==> src/rtl/pop_counter_bank.sv <==
// Bank of per-channel pop counters with a one-at-a-time read port.
// Reads are gated by idle and answered with a single-cycle rd_valid pulse.
module pop_counter_bank #(
   parameter int NUM_CH        = 4,
   parameter int CNT_W         = 5,
   parameter int IDX_W         = 2,
   parameter bit SATURATE      = 1'b1,
   parameter bit CLEAR_ON_READ = 1'b0
) (
   input  logic              clk,
   input  logic              reset,
   input  logic [NUM_CH-1:0] pop,
   input  logic [NUM_CH-1:0] empty,
   input  logic              idle,
   input  logic              req,
   input  logic [IDX_W-1:0]  idx,
   input  logic              clr_all,
   output logic              rd_valid,
   output logic [CNT_W-1:0]  rd_data,
   output logic              rd_ovf,
   output logic              rd_err
);

   typedef enum logic {S_WAIT, S_HOLD} state_t;

   localparam logic [IDX_W:0] NUM_CH_L = (IDX_W + 1)'(NUM_CH);

   state_t            state, state_nxt;
   logic              capture;
   logic              idx_ok;
   logic [NUM_CH-1:0] ev;
   logic [CNT_W-1:0]  cnt [NUM_CH];
   logic [NUM_CH-1:0] ovf;
   logic [CNT_W-1:0]  sel_cnt;
   logic              sel_ovf;

   assign ev     = pop & ~empty;
   assign idx_ok = {1'b0, idx} < NUM_CH_L;

   // NOTE: every always_comb output gets a default first so no path leaves it unassigned (no latch).
   always_comb begin
      sel_cnt = '0;
      sel_ovf = 1'b0;
      for (int i = 0; i < NUM_CH; i++) begin
         if (idx == IDX_W'(i)) begin
            sel_cnt = cnt[i];
            sel_ovf = ovf[i];
         end
      end
   end

   always_comb begin
      state_nxt = state;
      capture   = 1'b0;
      unique case (state)
         S_WAIT: begin
            if (req && idle && !clr_all) begin
               capture   = 1'b1;
               state_nxt = S_HOLD;
            end
         end
         S_HOLD: begin
            if (!req) state_nxt = S_WAIT;
         end
      endcase
   end

   // NOTE: sequential state uses non-blocking assignments so every register samples pre-edge values.
   always_ff @(posedge clk) begin
      if (reset) state <= S_WAIT;
      else       state <= state_nxt;
   end

   // NOTE: the counter array is reset explicitly; a read right after reset must return zero.
   always_ff @(posedge clk) begin
      for (int i = 0; i < NUM_CH; i++) begin
         if (reset || clr_all) begin
            cnt[i] <= '0;
            ovf[i] <= 1'b0;
         end else if (CLEAR_ON_READ && capture && idx == IDX_W'(i)) begin
            // A pop landing in the read cycle becomes the fresh count, so it is not lost.
            cnt[i] <= CNT_W'(ev[i]);
            ovf[i] <= 1'b0;
         end else if (ev[i]) begin
            if (&cnt[i]) begin
               ovf[i] <= 1'b1;
               if (!SATURATE) cnt[i] <= '0;
            end else begin
               cnt[i] <= cnt[i] + 1'b1;
            end
         end
      end
   end

   always_ff @(posedge clk) begin
      if (reset) begin
         rd_valid <= 1'b0;
         rd_data  <= '0;
         rd_ovf   <= 1'b0;
         rd_err   <= 1'b0;
      end else begin
         rd_valid <= capture;
         if (capture) begin
            rd_data <= idx_ok ? sel_cnt : '0;
            rd_ovf  <= idx_ok & sel_ovf;
            rd_err  <= ~idx_ok;
         end
      end
   end

endmodule

==> config.mk <==
export PLATFORM = asap7
export DESIGN_NAME = pop_counter_bank
export DESIGN_NICKNAME = d
export VERILOG_FILES = /design/src/rtl/pop_counter_bank.sv
export SDC_FILE = /design/constraint.sdc
export NUM_CORES = 1
export LEC_CHECK = 0
export BUFFER_PORTS_ARGS = -buffer_cell BUFx2_ASAP7_75t_R
export CORE_ASPECT_RATIO = 1.1
export CORE_UTILIZATION = 50
export CORNER = BC
export CTS_BUF_LIST = BUFx16f_ASAP7_75t_R
export DETAILED_ROUTE_END_ITERATION = 10
export GPL_ROUTABILITY_DRIVEN = 0
export PLACE_DENSITY = 0.72
export SLEW_MARGIN = 20
export SYNTH_ARGS = -nofsm -noshare
export SYNTH_HDL_FRONTEND = slang
export SYNTH_SLANG_ARGS = --single-unit
==> constraint.sdc <==
# times in ps, capacitances in fF
create_clock -name clk -period 167 [get_ports clk]
set_input_delay 33.4 -clock clk [delete_from_list [all_inputs] [get_ports clk]]
set_output_delay 33.4 -clock clk [all_outputs]
set_load 1 [all_outputs]
Yosys cells after proc, flatten, opt, wreduce, memory -nomap -nowiden
Memory sizes are Yosys's and may differ from the RTL's.
Cells that the tools add are included.
- register bits after elaboration: 12
- bits in writable memories: 20
- input port bits: 15
- output and inout port bits: 8
- word-level logic and storage cells: 70
- memories kept: 1
- add/subtract/negate cells: 4
- equal/unequal tests: 3
- muxes and demuxes: 34
- bitwise operators: 7
- reduce and logical (&&, ||, !) cells: 13
- memory list (name ; depth ; bits a word ; read ports ; clocked after memory_dff ; write ports ; line ; text):
    cnt ; 4 ; 5 ; 4 ; 0 ; 4 ; 32 ; logic [CNT_W-1:0] cnt [NUM_CH];
- operator list (operator ; number):
    5-bit 2-to-1 mux ; 8
    1-bit 2-to-1 mux ; 25
    6-bit AND reduction ; 4
    5-bit by 1-bit adder with 5-bit output, second input constant ; 4
    5-bit AND reduction ; 4
    4-bit bitwise AND ; 1
    2-bit == test, second input constant ; 2
    4-bit NOT ; 1
    1-bit bitwise OR ; 4
    2-bit by 1-bit == test with 1-bit output, second input constant ; 1
    1-bit logical AND ; 2
    2-bit zero test ; 1
    1-bit one-hot mux with 2 select lines ; 1
    1-bit zero test ; 1
    1-bit logical OR ; 1
    1-bit NOT ; 1

Depth between registers and ports, before layout
Gate-level depths: netlist of the first run.
An unclocked memory read counts as a cell.
- depth in word-level cells: 7
- depth in mapped cells: 6

Worst setup path before layout of the first run
Ideal clock, no wire load.
- kind: reg2reg
- from: memory cnt[1][1]
- to: memory cnt[1][3]
- library setup time: 15.1 ps
- arrival time: 133.0 ps
- setup slack: 18.9 ps
- cell stages (with the launch flop): 6
- buffers on the path: 1
- period minus slack after synthesis: 148.1 ps
- path through: DFFHQNx1 BUFx6f OR2x2 OR5x1 AOI21x1 OA21x2
- RTL lines (item ; line):
    from (decl) ; 32

Worst setup path after layout of the first run
- from: register state
- to: register rd_data[2]
- word-level cells in the longest chain between the ends: 1
- RTL lines (item ; line ; text):
    from (decl) ; 28 ; state_t state, state_nxt;
    from (signal assigned) ; 71 ; else state <= state_nxt;
    1-bit 2-to-1 mux ; 55 ; unique case (state)
    to (signal assigned) ; 104 ; rd_data <= idx_ok ? sel_cnt : '0;
    to (decl) ; 19 ; output logic [CNT_W-1:0] rd_data,
Every way passes these cells.
A chain may end at the register's enable or synchronous reset.

==> run metrics, run 1 <==
Final Max Tran Viols=0; Power Dens Cells=26,500 mW/mm²; worst IR drop on VDD=roughly 0.0065 V; global routing usage on M3=between 10 and 15%; crit path DAT=~170 ps; share of layout cells above drive strength 1=a little over a third; Multi-input gate area=around 12 µm²; Post-CTS Setup Repair Bufs=0; synth top area cells=DFFHQNx1 (39%), AOI21x1 (8.2%), OA21x2 (5.5%); Final nets=240; DR vias=around 1,700; GRT overflow=0; ys flop type=DFFHQNx1; vias in the first global route=1,766; post-DP HPWL=between 300 and 400 µm; Core Area=approximately 46 µm²; cts repair resizes=0; Synth Register Bits=32; syn_nets=210; Final period util=86.3%; worst skew pair latency=about 32 ps; GRT Overall Usage=under 10%; FF/Latch Area=around 9.3 µm²; Sink Count=32; Async S/R FF share, synth=0%; H-tree depth=2; LEAKAGE=about 18 nW; Vias/cell=6.19; Clock Skew=roughly 2.7 ps; Die Width=between 8 and 9 µm; Clock Tree Buf Depth=2; total die area=around 80 µm²; status=finished clean; Synth Area per Inst=approximately 0.12 µm²; Post-Syn Instances=~200; Diodes inserted=0; YS warnings=1; Hold Crit Class=in -> reg; max cap viols=0; Crit Path Max Fanout=10; global-route wire length before repair=around 720 µm; CTS tree=done; Peak Freq=between 6000 and 7000 MHz; type of origin of the critical path=flip-flop; busiest metal layer after global routing=M3; most frequent cell after synthesis=DFFHQNx1; Syn-to-layout area delta=20.6%; critical path class=reg -> reg; worst rel slew slack=approximately 78%; port buffer count=21; routed wire length per instance=1.54 µm; FILL cells=approximately 240; Final Total Pwr=around 0.77 mW; Starting Density=between 50% and 60%; post-synth top area share=roughly two fifths; I/O pin count=23; Final ANT Viol Nets=0; CP required=192 ps; CTS hold repair buffers=0; area leader, netlist=DFFHQNx1; synthesized area=between 20 and 25 µm²; M2 usage=roughly 14%; Critical Path Sink Type=flip-flop; unrepaired setup endpoints after global routing=no; Final Hold Viols=0; CTS root buffer=BUFx16f; TNS Setup=0 ps; Rows=26; fin crit period=about 140 ps; Slew @ Worst Pin=between 70 and 80 ps; TritonCTS buffer count=5; pin count of the biggest net entering global routing=13; Netlist cell types=27; die height=about 9.3 µm; sequential element share of the synthesized area=38.6%; Commonest cells post-synth=DFFHQNx1 (32), INVx1 (29), AOI21x1 (17), OA21x2 (13); DRT Wirelength=427 µm; global routing usage on M4=under 10%; drc violations=0; Clk pin slew, worst setup/hold paths=between 7 and 8 ps; Pre-antenna DRT Iters=2; # setup viols final=0; initial detailed-routing violation count=42
==> cells in the final DEF, fill, tap and decap left out, types with 2 or more instances in the layout <==
master,synthesis,layout
OR3x1,12,12
BUFx16f,0,5
NOR2x1,9,9
AND2x2,6,6
AND3x1,8,8
DFFHQNx1,32,32
INVx2,1,4
OR4x1,6,6
OA21x2,13,13
AOI21x1,17,17
INVx1,29,29
BUFx2,5,21
OA211x2,10,10
BUFx3,5,14
XNOR2x2,2,2
OR5x1,3,3
AOI211x1,2,2
OAI21x1,4,4
AO21x1,6,6
NAND2x1,12,12
NOR3x1,3,3
OR2x2,3,3
AND4x1,2,2
==> report_power, final <==
group / total [mW] / internal [mW] / leakage, nW / switching [mW]
registers: 0.303 / 0.299 / 5.26 / 0.00419
logic: 0.0643 / 0.0308 / 11.3 / 0.0336
clock network: 0.407 / 0.277 / 1.73 / 0.129
total: 0.774 / 0.607 / 18.3 / 0.167
==> registers in the layout, summed over array words and instances (netlist names) <==
name      cells
rd_data       5
state         1
rd_ovf        1
cnt          20
ovf           4
rd_valid      1
==> kinds of logic (layout without fill, tap and decap cells) <==
| logic type | count (synthesis) | in the layout | synth area share, % |
|---|---|---|---|
| other | 1 | 1 | 0.181 |
| AO/OA/AOI/OAI | 52 | 52 | 24.1 |
| AND/OR/NAND/NOR | 66 | 66 | 25.9 |
| flip-flops | 32 | 32 | 38.6 |
| buffers and inverters | 42 | 73 | 9.89 |
| XOR/XNOR | 2 | 2 | 1.33 |
==> critical path, stage by stage, from the launching register on <==
cell,delay (ps)
DFFHQNx1,38
INVx1,7
OR4x1,50
BUFx3,26
OA21x2,16
==> cell type report <==
| class | instances | share of cell area (%) |
|---|---|---|
| inverter | 30 | 4.55 |
| clock inverter | 3 | 0.600 |
| clock buffer | 5 | 5.50 |
| tap | 52 | 5.20 |
| sequential | 32 | 32.0 |
| timing repair buffer | 35 | 9.45 |
| multi-input combinational | 120 | 42.6 |
| tie | 1 | 0.150 |
==> layer usage <==
metal / wire length (µm) / up-vias
M7: 0 / -
M6: 0 / 0
M1: - / 715
M2: 163 / 928
M5: 14 / 0
M4: 22 / 16
M3: 227 / 63
==> worst paths after layout <==
kind | startpoint | to | slack (ps) | cells after the start
min reg2reg | ovf[1]$_SDFFE_PP0P_ | ovf[1]$_SDFFE_PP0P_ | 37 | 1
max | state$_SDFF_PP0_ | rd_data[2]$_SDFFE_PP0P_ | 23 | 4
min | empty[3] | cnt[3][0]$_SDFFCE_PN0P_ | 28 | 3
max reg2reg | state$_SDFF_PP0_ | rd_data[2]$_SDFFE_PP0P_ | 23 | 4
==> through the flow <==
| stage | cells | area [µm²] | hold slack, ps | util, % | worst slack (ps) |
|---|---|---|---|---|---|
| 6_report | 278 | 29.2 | 28.4 | 63.1 | 22.8 |
| 5_1_grt | 278 | 29.2 | 28.5 | 63.1 | 19.2 |
| 4_1_cts | 278 | 29.2 | 28.0 | 63.1 | 23.6 |
| 3_5_place_dp | 270 | 27.4 | 36.6 | 59.2 | 12.4 |
| 3_3_place_gp | 270 | 27.4 | 36.6 | 59.2 | 15.5 |
| 2_1_floorplan | 195 | 24.2 | 34.9 | - | 18.9 |
Power figures use the tool's default switching activity.
==> inputs of run 2 (changes only) <==
- CTS_BUF_LIST: BUFx16f_ASAP7_75t_R -> BUFx8_ASAP7_75t_R BUFx16f_ASAP7_75t_R
==> run metrics, run 2 (synthesis gave the netlist of run 1 again) <==
Largest Register=cnt; Cell Chain, Critical Path=INVx1, OR4x1, BUFx3, OA21x2; LEAKAGE=about 18 nW; DR vias=between 1,500 and 2,000; cts repair resizes=0; die height=roughly 9.3 µm; pin count of the biggest net entering global routing=13; Critical Path Sink Type=flip-flop; CTS hold repair buffers=0; TNS Setup=0 ps; TritonCTS buffer count=5; Place WS=around 12 ps; FILL cells=between 200 and 300; Placement Cell Area=between 20 and 30 µm²; I/O pin count=23; Final nets=240; Post-Place Cells=270; Final Total Pwr=0.634 mW; worst rel slew slack=a little under 80%; crit path DAT=175 ps; initial detailed-routing violation count=32; # setup viols final=0; worst skew pair latency=36 ps; Diodes inserted=0; port buffer count=21; Final ANT Viol Nets=0; Final Hold Viols=0; Final period util=86.1%; Slew @ Worst Pin=just over 70 ps; Pre-antenna DRT Iters=2; global-route wire length before repair=706 µm; vias in the first global route=1,738; Die Width=8.63 µm; Final WS setup=between 20 and 25 ps; Post-Layout Cell Count=approximately 280; post-DP HPWL=around 340 µm; unrepaired setup endpoints after global routing=no; Post-CTS Setup Repair Bufs=0; CP max stage delay=approximately 50 ps; most frequent cells in the layout=DFFHQNx1 (32), INVx1 (29), BUFx2 (21); post-route cell area=28.5 µm²; Power Dens Cells=22,200 mW/mm²; Syn-to-layout area delta=18.1%; share of layout cells above drive strength 1=35.4%; Peak Freq=6960 MHz; routed wire length per instance=between 1.5 and 2 µm; GRT Overall Usage=between 6 and 7%; WP buf/inv=2; status=finished clean; biggest regs=cnt (20), rd_data (5), ovf (4); critical path's top delay family=simple AND/OR/NAND/NOR gates; H-tree depth=2; GRT overflow=0; Sink Count=32; CP required=~200 ps; hold slack=23.2 ps; DRT Wirelength=around 420 µm; Finished Core Util=61.7%; Clock Skew=around 2.1 ps; fin crit period=about 140 ps; worst IR drop on VDD=roughly 0.0055 V; CTS tree=done; critical path class=reg -> reg; Hold Crit Class=in -> reg; Core Area=about 46 µm²; CTS root buffer=BUFx8; Crit Path Max Fanout=10; Rows=26; drc violations=0; total die area=80.2 µm²; Clk pin slew, worst setup/hold paths=just over 10 ps; max reg flops=20; Vias/cell=6.12; Final Max Tran Viols=0; slowest cell on the critical path=OR4x1; max cap viols=0; type of origin of the critical path=flip-flop; Starting Density=~52%; Clock Tree Buf Depth=2; leading cell type in the layout, fill and taps excluded=DFFHQNx1
## run 2: changes by cell type in the layout (fill, tap and decap cells not counted), sizes merged
cell / before / now
BUF: 40 / 41
INV: 33 / 32
## run 2: worst paths after layout
kind	start	endpoint	slack, ps	cells past startpoint
worst min-delay path	empty[3]	cnt[3][0]$_SDFFCE_PN0P_	23	3
worst max register to register	state$_SDFF_PP0_	rd_data[3]$_SDFFE_PP0P_	23	4
worst min register to register	ovf[1]$_SDFFE_PP0P_	ovf[1]$_SDFFE_PP0P_	37	1
worst max-delay path	state$_SDFF_PP0_	rd_data[3]$_SDFFE_PP0P_	23	4
## run 2: worst register-to-register path, stage by stage (launching register included)
cell and delay [ps]:
DFFHQNx1 38, INVx1 7, OR4x1 50, BUFx3 27, OA21x2 17
## run 2: layout make-up
cell class                 instances  area (µm²)  area share [%]
tap                               52        1.52            5.31
inverter                          30        1.33            4.65
multi-input combinational        120        12.4            43.5
timing repair buffer              35        2.76            9.65
clock inverter                     2       0.117           0.409
clock buffer                       6        1.05            3.68
tie                                1      0.0437           0.153
sequential                        32        9.33            32.7
## run 2: power breakdown
part	switching, mW	internal, mW	leakage (nW)
Combinational	0.0333	0.0308	11.3
Sequential	0.00418	0.297	5.26
Clock	0.104	0.166	0.978
## run 2: metal layers
metal,global-route usage [%],routed length (µm),vias up
M1,-,-,715
M2,13.7,162,912
M3,14.4,222,59
M4,2.36,23,14
M5,2.24,11,0
M6,0,0,0
M7,0,0,-
==> inputs of run 3 (changes only) <==
- PLACE_DENSITY: 0.72 -> default
- PLACE_DENSITY_LB_ADDON: default -> 0.2
==> run metrics, run 3 (synthesis gave the netlist of run 1 again) <==
status=finished clean; Slew @ Worst Pin=between 60 and 70 ps; slowest cell on the critical path=OR4x1; leading cell type in the layout, fill and taps excluded=DFFHQNx1; Rows=26; max reg flops=20; worst rel slew slack=between 70% and 80%; max cap viols=0; FILL cells=roughly 260; Final period util=85.0%; GRT overflow=0; Peak Freq=a little over 7000 MHz; Clk pin slew, worst setup/hold paths=10 ps; Reg2Reg Setup Slack=between 20 and 30 ps; TNS Setup=0 ps; pin count of the biggest net entering global routing=13; Starting Density=a little over half; CTS tree=done; Critical Path Sink Type=flip-flop; Critical Path End=rd_data[2]$_SDFFE_PP0P_; Final Total Pwr=~0.66 mW; CP required=199 ps; Reg2Reg Depth=4; Diodes inserted=0; Largest Register=cnt; DR vias=about 1,700; critical path's top delay family=simple AND/OR/NAND/NOR gates; TritonCTS buffer count=5; Clock Skew=1.79 ps; post-DP HPWL=~330 µm; critical path class=reg -> reg; Vias/cell=~6; Syn-to-layout area delta=18.9%; R2R Path Start=state$_SDFF_PP0_; share of layout cells above drive strength 1=between 30% and 40%; most frequent cells in the layout=DFFHQNx1 (32), INVx1 (29), BUFx2 (21); I/O pin count=23; Power Dens Cells=between 20,000 and 25,000 mW/mm²; Die Width=~8.6 µm; Pre-antenna DRT Iters=2; Final nets=240; Final Hold Viols=0; Core Area=46.2 µm²; biggest regs=cnt (20), rd_data (5), ovf (4); CP startpoint=state$_SDFF_PP0_; Post-CTS Setup Repair Bufs=0; crit path DAT=around 170 ps; total die area=~80 µm²; Sink Count=32; Worst path depth=4; LEAKAGE=between 15 and 20 nW; Finished Core Util=62.1%; GRT Overall Usage=6.83%; RR Endpoint=rd_data[2]$_SDFFE_PP0P_; Clock Tree Buf Depth=2; # setup viols final=0; Final Max Tran Viols=0; Final ANT Viol Nets=0; global-route wire length before repair=between 700 and 800 µm; DRT Wirelength=around 420 µm; worst skew pair latency=roughly 36 ps; Hold Crit Class=in -> reg; Crit Path Max Fanout=10; die height=just over 9 µm; routed wire length per instance=1.52 µm; Cell Chain, Critical Path=INVx1, OR4x1, BUFx3, OA21x2; worst IR drop on VDD=roughly 0.0064 V; unrepaired setup endpoints after global routing=no; type of origin of the critical path=flip-flop; CTS hold repair buffers=0; cts repair resizes=0; CTS root buffer=BUFx8; initial detailed-routing violation count=25; fin crit period=around 140 ps; H-tree depth=2; drc violations=0; WP buf/inv=2; vias in the first global route=roughly 1,700; port buffer count=21; CP max stage delay=49 ps
run 3: cell types whose count changed in the layout (fill, tap and decap cells not counted), sizes merged:
cell	change
BUF	+1
INV	-1
run 3: worst min path at each step:
stage | from | endpoint | slack, ps | cells after the start
3_5_place_dp | ovf[2]$_SDFFE_PP0P_ | ovf[2]$_SDFFE_PP0P_ | 36 | 1
5_1_grt | reset | state$_SDFF_PP0_ | 10 | 2
2_1_floorplan | ovf[2]$_SDFFE_PP0P_ | ovf[2]$_SDFFE_PP0P_ | 35 | 1
6_report | reset | state$_SDFF_PP0_ | 11 | 2
3_3_place_gp | ovf[2]$_SDFFE_PP0P_ | ovf[2]$_SDFFE_PP0P_ | 36 | 1
4_1_cts | reset | state$_SDFF_PP0_ | 10 | 2
run 3: cell type report:
type | count | area, µm² | area share, %
inverter | 30 | 1.33 | 4.62
sequential | 32 | 9.33 | 32.5
tie | 1 | 0.0437 | 0.152
clock inverter | 1 | 0.0729 | 0.254
timing repair buffer | 35 | 2.81 | 9.79
tap | 52 | 1.52 | 5.28
multi-input combinational | 120 | 12.4 | 43.2
clock buffer | 7 | 1.22 | 4.26
run 3: routing by layer:
metal,wire length [µm],GRT usage (%),vias to the layer above
M7,0,0,-
M6,0,0,0
M5,9,1.76,0
M4,22,2.31,13
M3,225,15.1,65
M2,165,13.7,909
M1,-,-,715
run 3: power breakdown:
| part | switching (mW) | leakage, nW | internal, mW |
|---|---|---|---|
| logic | 0.0333 | 11.3 | 0.0313 |
| registers | 0.00419 | 5.26 | 0.296 |
| clock network | 0.107 | 1.11 | 0.192 |
| total | 0.145 | 17.7 | 0.519 |
run 3: per-stage QoR:
step                      hold WS, ps  cell area (µm²)  setup WS [ps]  std cells
after floorplan                  34.9             24.2           18.9        195
after global placement           36.0             27.4           15.6        270
after detailed placement         36.3             27.4           13.1        270
after CTS                        10.5             28.7           24.7        278
after global routing             10.0             28.7           21.7        278
final                            10.9             28.7           25.1        278
